===== src/rtl/bcd_pkg.sv =====
// Shared constants, digit type and controller state encoding for the digit-serial BCD adder.
package bcd_pkg;
   localparam int DIGIT_W = 4;

   typedef logic [DIGIT_W-1:0] bcd_digit_t;

   localparam bcd_digit_t BCD_MAX  = 4'd9;
   localparam bcd_digit_t BCD_CORR = 4'd6;

   typedef enum logic [1:0] {
      IDLE = 2'd0,
      ADD  = 2'd1,
      DONE = 2'd2
   } state_t;

   function automatic logic bcd_digit_ok(input bcd_digit_t d);
      return (d <= BCD_MAX);
   endfunction
endpackage


===== src/rtl/bcd_digit_add.sv =====
// Single-digit BCD add: binary sum of two digits plus carry, then +6 correction above 9.
import bcd_pkg::*;

module bcd_digit_add (
   input  logic [3:0] a_d,
   input  logic [3:0] b_d,
   input  logic       cin,
   output logic [3:0] s_d,
   output logic       cout
);
   logic [4:0] w_t;
   logic [4:0] w_t_corr;

   always_comb begin
      w_t      = {1'b0, a_d} + {1'b0, b_d} + {4'b0000, cin};
      w_t_corr = w_t + {1'b0, BCD_CORR};
      if (w_t > {1'b0, BCD_MAX}) begin
         s_d  = w_t_corr[3:0];
         cout = 1'b1;
      end else begin
         s_d  = w_t[3:0];
         cout = 1'b0;
      end
   end
endmodule


===== src/rtl/bcd_serial_adder.sv =====
// Digit-serial N-digit BCD adder controller, LSD first, one digit per clock.
// Optional subtract mode (a-b via nines complement of b) when BCD_SUB_EN is defined.
//
// state | meaning
// IDLE  | waiting for start; operands latched and validated on start
// ADD   | one digit of the latched operands added per clock
// DONE  | one-cycle completion pulse; result held afterwards
import bcd_pkg::*;

module bcd_serial_adder #(
   parameter int DIGITS = 4
) (
   input  logic                        clk,
   input  logic                        rst,
   input  logic                        start,
   input  logic [DIGITS*DIGIT_W-1:0]   a,
   input  logic [DIGITS*DIGIT_W-1:0]   b,
`ifdef BCD_SUB_EN
   input  logic                        sub,
`endif
   output logic                        busy,
   output logic                        done,
   output logic [DIGITS*DIGIT_W-1:0]   sum,
   output logic                        cout,
   output logic                        err
);
   localparam int W     = DIGITS * DIGIT_W;
   localparam int IDX_W = (DIGITS > 1) ? $clog2(DIGITS) : 1;
   localparam logic [IDX_W-1:0] LAST = IDX_W'(DIGITS - 1);

   state_t             r_state;
   state_t             w_next;
   logic [W-1:0]       r_a;
   logic [W-1:0]       r_b;
   logic [W-1:0]       r_sum;
   logic [IDX_W-1:0]   r_idx;
   logic               r_carry;
   logic               r_cout;
   logic               r_err;

   logic               w_valid;
   logic               w_last;
   logic               w_cin0;
   logic [W-1:0]       w_b_eff;
   bcd_digit_t         w_a_d;
   bcd_digit_t         w_b_d;
   bcd_digit_t         w_s_d;
   logic               w_c;

   always_comb begin
      w_valid = 1'b1;
      for (int i = 0; i < DIGITS; i++) begin
         if (!bcd_digit_ok(a[i*DIGIT_W +: DIGIT_W]) || !bcd_digit_ok(b[i*DIGIT_W +: DIGIT_W]))
            w_valid = 1'b0;
      end
   end

`ifdef BCD_SUB_EN
   // Complement is applied after validity checking so invalid b digits still flag err.
   always_comb begin
      w_b_eff = b;
      if (sub) begin
         for (int i = 0; i < DIGITS; i++)
            w_b_eff[i*DIGIT_W +: DIGIT_W] = BCD_MAX - b[i*DIGIT_W +: DIGIT_W];
      end
   end
   assign w_cin0 = sub;
`else
   assign w_b_eff = b;
   assign w_cin0  = 1'b0;
`endif

   always_comb begin
      w_a_d = '0;
      w_b_d = '0;
      for (int i = 0; i < DIGITS; i++) begin
         if (r_idx == IDX_W'(i)) begin
            w_a_d = r_a[i*DIGIT_W +: DIGIT_W];
            w_b_d = r_b[i*DIGIT_W +: DIGIT_W];
         end
      end
   end

   bcd_digit_add u_digit_add (
      .a_d  (w_a_d),
      .b_d  (w_b_d),
      .cin  (r_carry),
      .s_d  (w_s_d),
      .cout (w_c)
   );

   assign w_last = (r_idx == LAST);

   always_ff @(posedge clk) begin
      if (rst) r_state <= IDLE;
      else     r_state <= w_next;
   end

   always_comb begin
      w_next = r_state;
      case (r_state)
         IDLE:    if (start) w_next = w_valid ? ADD : DONE;
         ADD:     if (w_last) w_next = DONE;
         DONE:    w_next = IDLE;
         default: w_next = IDLE;
      endcase
   end

   always_ff @(posedge clk) begin
      if (rst) begin
         r_a     <= '0;
         r_b     <= '0;
         r_sum   <= '0;
         r_idx   <= '0;
         r_carry <= 1'b0;
         r_cout  <= 1'b0;
         r_err   <= 1'b0;
      end else begin
         case (r_state)
            IDLE: begin
               if (start) begin
                  r_a     <= a;
                  r_b     <= w_b_eff;
                  r_sum   <= '0;
                  r_idx   <= '0;
                  r_carry <= w_cin0;
                  r_cout  <= 1'b0;
                  r_err   <= ~w_valid;
               end
            end
            ADD: begin
               for (int i = 0; i < DIGITS; i++) begin
                  if (r_idx == IDX_W'(i))
                     r_sum[i*DIGIT_W +: DIGIT_W] <= w_s_d;
               end
               r_carry <= w_c;
               r_idx   <= r_idx + 1'b1;
               if (w_last) r_cout <= w_c;
            end
            default: ;
         endcase
      end
   end

   assign busy = (r_state == ADD);
   assign done = (r_state == DONE);
   assign sum  = r_sum;
   assign cout = r_cout;
   assign err  = r_err;
endmodule


===== config.mk =====
export PLATFORM = ihp-sg13g2
export DESIGN_NAME = bcd_serial_adder
export DESIGN_NICKNAME = d
export VERILOG_FILES = /design/src/rtl/bcd_pkg.sv /design/src/rtl/bcd_digit_add.sv /design/src/rtl/bcd_serial_adder.sv
export SDC_FILE = /design/constraint.sdc
export NUM_CORES = 1
export LEC_CHECK = 0
export BUFFER_PORTS_ARGS = -buffer_cell sg13g2_buf_4
export CAP_MARGIN = 20
export CORE_UTILIZATION = 25
export DETAILED_ROUTE_END_ITERATION = 6
export GPL_TIMING_DRIVEN = 0
export PLACE_DENSITY = 0.4
export SYNTH_ARGS = -nofsm -noshare
export SYNTH_HDL_FRONTEND = slang
export SYNTH_SLANG_ARGS = --single-unit

===== constraint.sdc =====
create_clock -name clk -period 2.84 [get_ports clk]
set_input_delay 0.284 -clock clk [delete_from_list [all_inputs] [get_ports clk]]
set_output_delay 0.284 -clock clk [all_outputs]
set_load 0.02 [all_outputs]

-- Yosys cells after proc, flatten, opt, wreduce, memory -nomap -nowiden
Index checks and enable logic that the tools add are counted.
Widths: inputs -> output; s select.
- register bits: 55
- input port bits: 35
- output and inout bits: 20
- word-level logic and storage cells: 87
- add/sub/neg operators: 4
- magnitude comparators: 9
- eq/ne operators: 10
- muxes and demuxes: 30
- bitwise logic cells: 1
- reduce and logical (&&, ||, !) cells: 22
- operators by type and width (kind ; count):
    $mux 4 ; 13
    $le 4x4->1 const B ; 8
    $pmux 16 s2 ; 1
    $mux 16 ; 1
    $reduce_and 3->1 ; 4
    $logic_not 1->1 ; 8
    $mux 2 ; 4
    $ne 2x1->1 const B ; 4
    $pmux 2 s2 ; 2
    $mux 1 ; 7
    $eq 2x2->1 const B ; 3
    $reduce_and 2->1 ; 3
    $add 4x4->5 ; 1
    $add 5x1->5 ; 1
    $gt 5x4->1 const B ; 1
    $add 4x3->4 const B ; 1
    $eq 2x1->1 const B ; 2
    $logic_not 2->1 ; 2
    $logic_or 1x1->1 ; 4
    $pmux 1 s2 ; 2
    $add 2x1->2 const B ; 1
    $ne 2x2->1 const B ; 1
    $reduce_bool 2->1 ; 1
    $not 1->1 ; 1

-- Logic depth before layout (Yosys ltp)
Gate-level depths: netlist of the first run.
- depth in word-level cells: 11
- mapped depth: 10
- gate-level depth less buffers: 7

-- Hierarchy
From an unflattened synthesis of the first run, not the netlist that was laid out.
- cell total of the unflattened synthesis: 361
- area total of the unflattened synthesis: 5934.6 µm²
- modules (own cells, without submodules) (module ; times used ; cells an instance ; area each (µm²) ; sequential area each (µm²)):
    bcd_serial_adder ; 1 ; 272 ; 4915.1 ; 2694.4
    bcd_digit_add ; 1 ; 89 ; 1019.5 ; 0.0

-- Worst setup path after synthesis of the first run
No wires, ideal clock.
- kind: flip-flop to flip-flop
- from: reg r_idx[0]
- to: reg r_sum[10] (netlist: sum[10])
- setup time: 0.131 ns
- data arrival time: 1.485 ns
- required time: 2.709 ns
- path slack: 1.224 ns
- cell stages (with the launch flop): 10
- buffers on the path: 2
- period minus slack after synthesis: 1.616 ns
- path through: dfrbpq_1 buf_16 mux4_1 o21ai_1 and3_1 or2_1 buf_8 o21ai_1 a221oi_1 o21ai_1
- word-level cells in the longest chain between the ends: 11
- elaborated cells between the ends (all ways): 21
- those cells by class: 3 x add/sub; 1 x order compare; 4 x eq/ne; 11 x mux; 2 x reduce/logical
- RTL lines (item ; line ; text):
    from (decl) ; bcd_serial_adder.sv:36 ; logic [IDX_W-1:0] r_idx;
    from (signal assigned) ; bcd_serial_adder.sv:137 ; r_idx <= r_idx + 1'b1;
    $logic_not 2->1 ; bcd_serial_adder.sv:77 ; if (r_idx == IDX_W'(i)) begin
    $mux 4 (4 in a row) ; bcd_serial_adder.sv:77 ;
    $add 4x4->5 ; bcd_digit_add.sv:15 ; w_t = {1'b0, a_d} + {1'b0, b_d} + {4'b0000, cin};
    $add 5x1->5 ; bcd_digit_add.sv:15 ;
    $add 4x3->4 / $gt 5x4->1 (equally long branches) ; bcd_digit_add.sv:16, bcd_digit_add.sv:17 ;
    $mux 4 ; bcd_digit_add.sv:17 ; if (w_t > {1'b0, BCD_MAX}) begin
    $mux 4 ; bcd_serial_adder.sv:133 ; if (r_idx == IDX_W'(i))
    $pmux 16 s2 ; bcd_serial_adder.sv:119 ; case (r_state)
    to (signal, indexed assignment) ; bcd_serial_adder.sv:134 ; r_sum[i*DIGIT_W +: DIGIT_W] <= w_s_d;
    to (decl) ; bcd_serial_adder.sv:35 ; logic [W-1:0] r_sum;
Parallel ways exist; a longest one is shown, timed or not. The select of a mux whose other input is x is not followed.
A chain may end at the register's enable or synchronous reset.

-- Final worst setup path of the first run
- from: reg r_idx[1]
- to: reg r_sum[15] (netlist: sum[15])
The elaborated chain is that of the path after synthesis.

==> results by group, run 1 <==
Run status
  – Outcome: complete, no violations

Global route
  – Largest net degree at the start of global routing: 9
  – Global route overflow: 0
  – Initial antenna violation count: 0
  – Vias in the first global route: between 2000 and 3000
  – First-pass GRT wire length: between 15000 and 20000 µm
  – Overall Global Routing Usage: 0.05355

Final layout
  – ANT cells: 0
  – Share of cells above drive strength 1: 0.1416
  – Final Instance Count excl. Fillers: 473
  – Fin util: 0.3298
  – Layout area overhead: 27.76%
  – Design Area, Final: between 6000 and 7000 µm²
  – # nets final: roughly 500

Synth
  – Post-synthesis mux area share: 0.07238
  – Prevailing post-synth register cell: dfrbpq_1
  – Netlist cell types: 29
  – Post-Syn Instances: roughly 340
  – XOR/XNOR share of the synthesized area: 0.01594
  – Synth warn: 1
  – Compound-Gate Fraction of Synth Area: 0.1487
  – Top-count cell post-synth: nand2_1
  – Mapped Area: roughly 5500 µm²
  – Dominant cells by area after synthesis: dfrbpq_1 (49%), nand2_1 (11%), a21oi_1 (6.1%)
  – Avg Cell Area, Syn: ~16 µm²
  – Post-synthesis register bit count: 55
  – Leading cell types by count after synthesis: nand2_1 (83), dfrbpq_1 (55), a21oi_1 (37)
  – Largest family of logic cells by synthesized area: simple AND/OR/NAND/NOR gates
  – Synth top area share: 0.4930
  – Simple-gate portion of the synthesized area: 0.2198
  – Seq/Total Area, Yosys: 0.4930
  – Cell taking the most area after synthesis: dfrbpq_1

Pwr
  – Leak pwr: 0.9111 µW
  – Power after layout: 1690 µW
  – Worst VDD drop: between 2 and 2.5 mV
  – Power Dens Cells: 242.1 nW/µm²

Setup path
  – WP data arrival: around 2.2 ns
  – CP startpoint kind: flop
  – Buf/Inv on CP: 6
  – Crit-path slowest cell: o21ai_1
  – CP peak stage delay: approximately 0.26 ns
  – Crit-path max FO: 8
  – Top cell family by delay on the critical path: buffers and inverters
  – Crit. End Element: flop
  – Worst path most repeated cell: buf_1
  – CP cell instances: buf_1, buf_1, buf_1, mux4_1, buf_1, buf_1, inv_1, nor3_1, mux2_1, o21ai_1, nand2b_1, o21ai_1
  – CP Data Required Time: between 2 and 3 ns
  – Critical path type: flop to flop

Clock tree
  – CTS tree: built
  – Post-CTS sizing: 0
  – Hold buffers post-CTS: 0
  – Worst skew pair latency: roughly 0.18 ns
  – H-tree Lvls: 3
  – Clk buf depth: 2
  – CTS buffer count: 9
  – Clk root buf: buf_8
  – Clock Sinks: 55
  – Clk slew on worst S/H paths: 0.03 ns
  – # Post-CTS Setup Buffers: 0

STA
  – Setup_tns: 0 ns
  – RSZ-0062 raised after global routing: false
  – Slew HR: 0.8396
  – Min Clock Period, post-route: 2.141 ns
  – Final Hold Fails: 0
  – Final period util: 0.7538
  – Max-slew violations: 0
  – Endpoints failing setup: 0
  – Pins over their fanout limit: 0
  – Slew @ Worst Pin: about 0.4 ns
  – Max Clock Skew: approximately 0.0047 ns
  – Achievable Freq: 467.1 MHz

Floorplan
  – I/O pins: 55
  – Initial Utilization: 0.2582
  – Core area: approximately 21000 µm²
  – Die area: 33430 µm²
  – # rows: 38
  – Die width: around 180 µm
  – Chip height: between 150 and 200 µm
  – N_taps: 0

Min path
  – Hold Crit Class: primary input to flop

Detailed routing
  – Routed via count: ~2600
  – Antenna Nets Post-Route: 0
  – DRC errors left: 0
  – Avg Vias per Cell: approximately 5.5
  – Wire per inst: between 20 and 30 µm
  – Pre-Repair DR Iteration Count: 4
  – Total Routed Length: 12700 µm
  – Initial DRC Count: 92

Placed design
  – DP Cell Count: 463
  – Placer congestion estimate: 0.5052
  – Post-DP Area: between 6000 and 7000 µm²
  – HPWL Detailed: between 10000 and 15000 µm
  – Port Buf Inserts: 54

Flow run
  – Total of max-cap violations: 0
-- per-stage QoR --
stage,setup slack [ns],hold WS (ns)
floorplan,1.224,0.2772
global placement,0.7842,0.2768
detailed placement,0.6814,0.2799
CTS,0.6692,0.2592
global route,0.4621,0.2585
finish,0.6992,0.2745
-- flip-flops by register name (all words and copies together) (netlist names) --
| name | count |
|---|---|
| r_a | 16 |
| r_idx | 2 |
| r_state | 2 |
| err | 1 |
| sum | 16 |
| r_b | 16 |
| cout | 1 |
| r_carry | 1 |
-- cell type report --
class                   instances  area [µm²]
plain buffers                  22       217.7
inverters                       9       48.99
tie cells                      55       399.2
clock inverters                 1       5.443
multi-input cells             251        2497
fillers                      1445       14190
repair buffers                 71       907.2
clock buffers                   9       212.3
flip-flops and latches         55        2694
-- per-layer routing --
metal / vias to the layer above / wire, µm / global-route usage
Metal1: 1432 / - / -
Metal2: 1170 / 6456 / 0.1236
Metal3: 17 / 6144 / 0.09343
Metal4: 0 / 102 / 0
Metal5: - / 0 / 0
-- final timing paths --
check | from | end | slack [ns] | cells after the start
worst min register to register | sum[3] | sum[3] | 0.28 | 2
worst max register to register | r_idx[1] | sum[15] | 0.70 | 12
worst max-delay path | r_idx[1] | sum[15] | 0.70 | 12
worst min-delay path | a[0] | r_a[0] | 0.27 | 3
-- cell usage in the layout (no fill, tap or decap), drive strengths merged --
| cell type | n |
|---|---|
| nand3b | 7 |
| nand2 | 83 |
| a21oi | 37 |
| nor2 | 16 |
| xnor2 | 5 |
| nor2b | 7 |
| dfrbpq | 55 |
| mux2 | 5 |
| a21o | 1 |
| or2 | 7 |
| and3 | 4 |
| nor3 | 5 |
| nand4 | 1 |
| or3 | 1 |
| o21ai | 36 |
| nand3 | 5 |
| buf | 102 |
| xor2 | 1 |
| a221oi | 5 |
| a22oi | 6 |
| mux4 | 8 |
| tiehi | 55 |
| inv | 10 |
| nor4 | 1 |
| nand2b | 7 |
| and2 | 3 |
-- worst min-delay path, stage by stage --
cell and delay [ns]:
buf_4 0.06, nand2_1 0.03, a21oi_1 0.05
-- power breakdown --
part	switching [µW]	total, µW	internal (µW)
logic	92.8	165	71.8
registers	9.70	1090	1080
clock network	199	435	235
total	301	1690	1390
-- kinds of logic after synthesis --
logic type,count (synthesis)
and+or+nand+nor,147
AOI/OAI and AO/OA,85
DFF,55
buffers and inverters,31
muxes,13
xor gates and xnor gates,6
other,1
No activity file was read; power rests on OpenSTA's default activity.
==> run 2, diff against run 1 <==
- clock period: 2.84 -> 2 ns (I/O delays scaled with it)
==> run 2 against run 1 <==
Design area increased by 0.96%. Non-clock buffer count grew 6. Combinational power grew 44%. Hold slack worse by 0.084 ns. Setup slack got worse by 0.61 ns. Core utilization up 0.32 points. Register-to-register slack worse by 0.61 ns. Critical path depth shrank 2. Maximum frequency up 12%. Critical endpoint unchanged. Largest cell class unchanged. Highest routed layer unchanged.
==> results by group, run 2 (synthesis results as in run 1) <==
Run status
  – Outcome: complete, no violations

Global route
  – First-pass GRT wire length: roughly 20000 µm
  – Largest net degree at the start of global routing: 9
  – Vias in the first global route: ~3000
  – Initial antenna violation count: 0
  – Overall Global Routing Usage: 0.05373
  – Global route overflow: 0

Clock tree
  – Clk buf depth: 2
  – Clk slew on worst S/H paths: approximately 0.03 ns
  – Clk root buf: buf_8
  – Worst skew pair latency: ~0.18 ns
  – Hold buffers post-CTS: 0
  – Clock Sinks: 55
  – H-tree Lvls: 3
  – CTS buffer count: 9
  – CTS tree: built

Setup path
  – Worst path most repeated cell: buf_2
  – CP peak stage delay: 0.32 ns
  – Crit-path slowest cell: mux4_1
  – Top cell family by delay on the critical path: buffers and inverters
  – WP data arrival: roughly 2.0 ns
  – Critical path type: flop to flop
  – Buf/Inv on CP: 4
  – R2R Setup Slk: ~0.09 ns
  – CP cell instances: buf_16, buf_2, buf_2, mux4_1, xnor2_1, nor2_1, a221oi_1, nand3b_1, buf_4, o21ai_1
  – Crit-path max FO: 8
  – CP startpoint kind: flop
  – CP Data Required Time: roughly 2.1 ns
  – Crit. End Element: flop

STA
  – Max-slew violations: 0
  – Max Clock Skew: around 0.0048 ns
  – Final Hold Fails: 0
  – Achievable Freq: approximately 520 MHz
  – Setup_tns: 0 ns
  – Slew @ Worst Pin: ~0.32 ns
  – Final period util: 0.9538
  – Slew HR: 0.8724
  – Endpoints failing setup: 0
  – Pins over their fanout limit: 0
  – Min Clock Period, post-route: approximately 1.9 ns

Detailed routing
  – Routed via count: between 2000 and 3000
  – Avg Vias per Cell: around 5.5
  – Metal4 WL: 57 µm
  – Metal3 WL post-DR: between 6000 and 7000 µm
  – Total Routed Length: about 13000 µm
  – Wire per inst: between 20 and 30 µm
  – Initial DRC Count: 84
  – Metal2 wire length: around 6600 µm
  – Antenna Nets Post-Route: 0
  – DRC errors left: 0
  – Pre-Repair DR Iteration Count: 4

Floorplan
  – Core area: 21170 µm²
  – Chip height: 182.9 µm
  – Initial Utilization: 0.2582
  – # rows: 38
  – Die width: ~180 µm
  – I/O pins: between 50 and 60
  – N_taps: 0
  – Die area: approximately 33000 µm²

Final layout
  – ANT cells: 0
  – Filler cells: ~1400
  – Share of cells above drive strength 1: 0.1566
  – Fin util: 0.3330
  – # nets final: just over 500
  – Most common cell after layout, fill and taps aside: nand2_1
  – Layout area overhead: 28.98%
  – Design Area, Final: around 7000 µm²
  – Most frequent cells in the layout: nand2_1 (83), tiehi (55), buf_4 (55)

Pwr
  – Worst VDD drop: roughly 3 mV
  – Power after layout: 2404 µW
  – Leak pwr: approximately 0.9 µW
  – Power Dens Cells: between 300 and 400 nW/µm²

Placed design
  – Placer congestion estimate: 0.5052
  – Post-DP Area: approximately 6800 µm²
  – HPWL Detailed: between 10000 and 15000 µm
  – Port Buf Inserts: 54

Min path
  – Hold Crit Class: primary input to flop

Flow run
  – Total of max-cap violations: 0
==> run 2: changes by cell type in the layout (fill, tap and decap cells not counted) <==
cell	before	now
a21oi_2	0	1
buf_4	54	55
dfrbpq_1	55	54
buf_2	2	7
a21oi_1	37	36
dfrbpq_2	0	1
==> run 2: metal layers <==
metal   vias up  part of all wire  global-route usage
Metal1     1444                 -                   -
Metal2     1187              0.51              0.1241
Metal3       12              0.48             0.09363
Metal4        0            0.0044                   0
Metal5        -                 0                   0
==> run 2: final timing paths <==
check                start  endpoint  depth (start not counted)
setup / recovery  r_idx[0]   sum[15]                         10
hold / removal        a[0]    r_a[0]                          3
setup reg to reg  r_idx[0]   sum[15]                         10
hold reg to reg     sum[3]    sum[3]                          2
==> run 2: area by class of cell <==
type | instances | area [µm²] | area share
Buffer | 21 | 210.5 | 0.02986
Clock buffer | 9 | 212.3 | 0.03012
Clock inverter | 1 | 5.443 | 0.0007722
Inverter | 9 | 48.99 | 0.006950
Multi-Input combinational cell | 251 | 2502 | 0.3550
Sequential cell | 55 | 2696 | 0.3825
Tie cell | 55 | 399.2 | 0.05663
Timing Repair Buffer | 78 | 974.3 | 0.1382
==> run 2: worst register-to-register path, stage delays in order (launching register included) <==
cell and delay, ns:
dfrbpq_1 0.22, buf_16 0.10, buf_2 0.08, buf_2 0.16, mux4_1 0.32, xnor2_1 0.26
nor2_1 0.09, a221oi_1 0.22, nand3b_1 0.13, buf_4 0.11, o21ai_1 0.09
==> run 2: stage by stage <==
step                worst slack (ns)  std cells  hold WS [ns]
floorplan                     0.3840        392        0.2772
global placement            -0.05575        446        0.2768
detailed placement           -0.1586        463        0.2799
CTS                        0.0003730        476        0.1752
global route               -0.003071        479        0.1745
finish                       0.09235        479        0.1906
==> run 2: where the power goes <==
part / switching [µW] / internal [µW]
clock network: 283 / 334
registers: 13.8 / 1540
logic: 133 / 104
==> run 2: what timing repair did <==
item,in CTS,in global routing
gates resized for setup,1,3
setup buffers,3,4
cloned,0,0
pin swaps,4,2
endpoints found under the setup margin,12,12
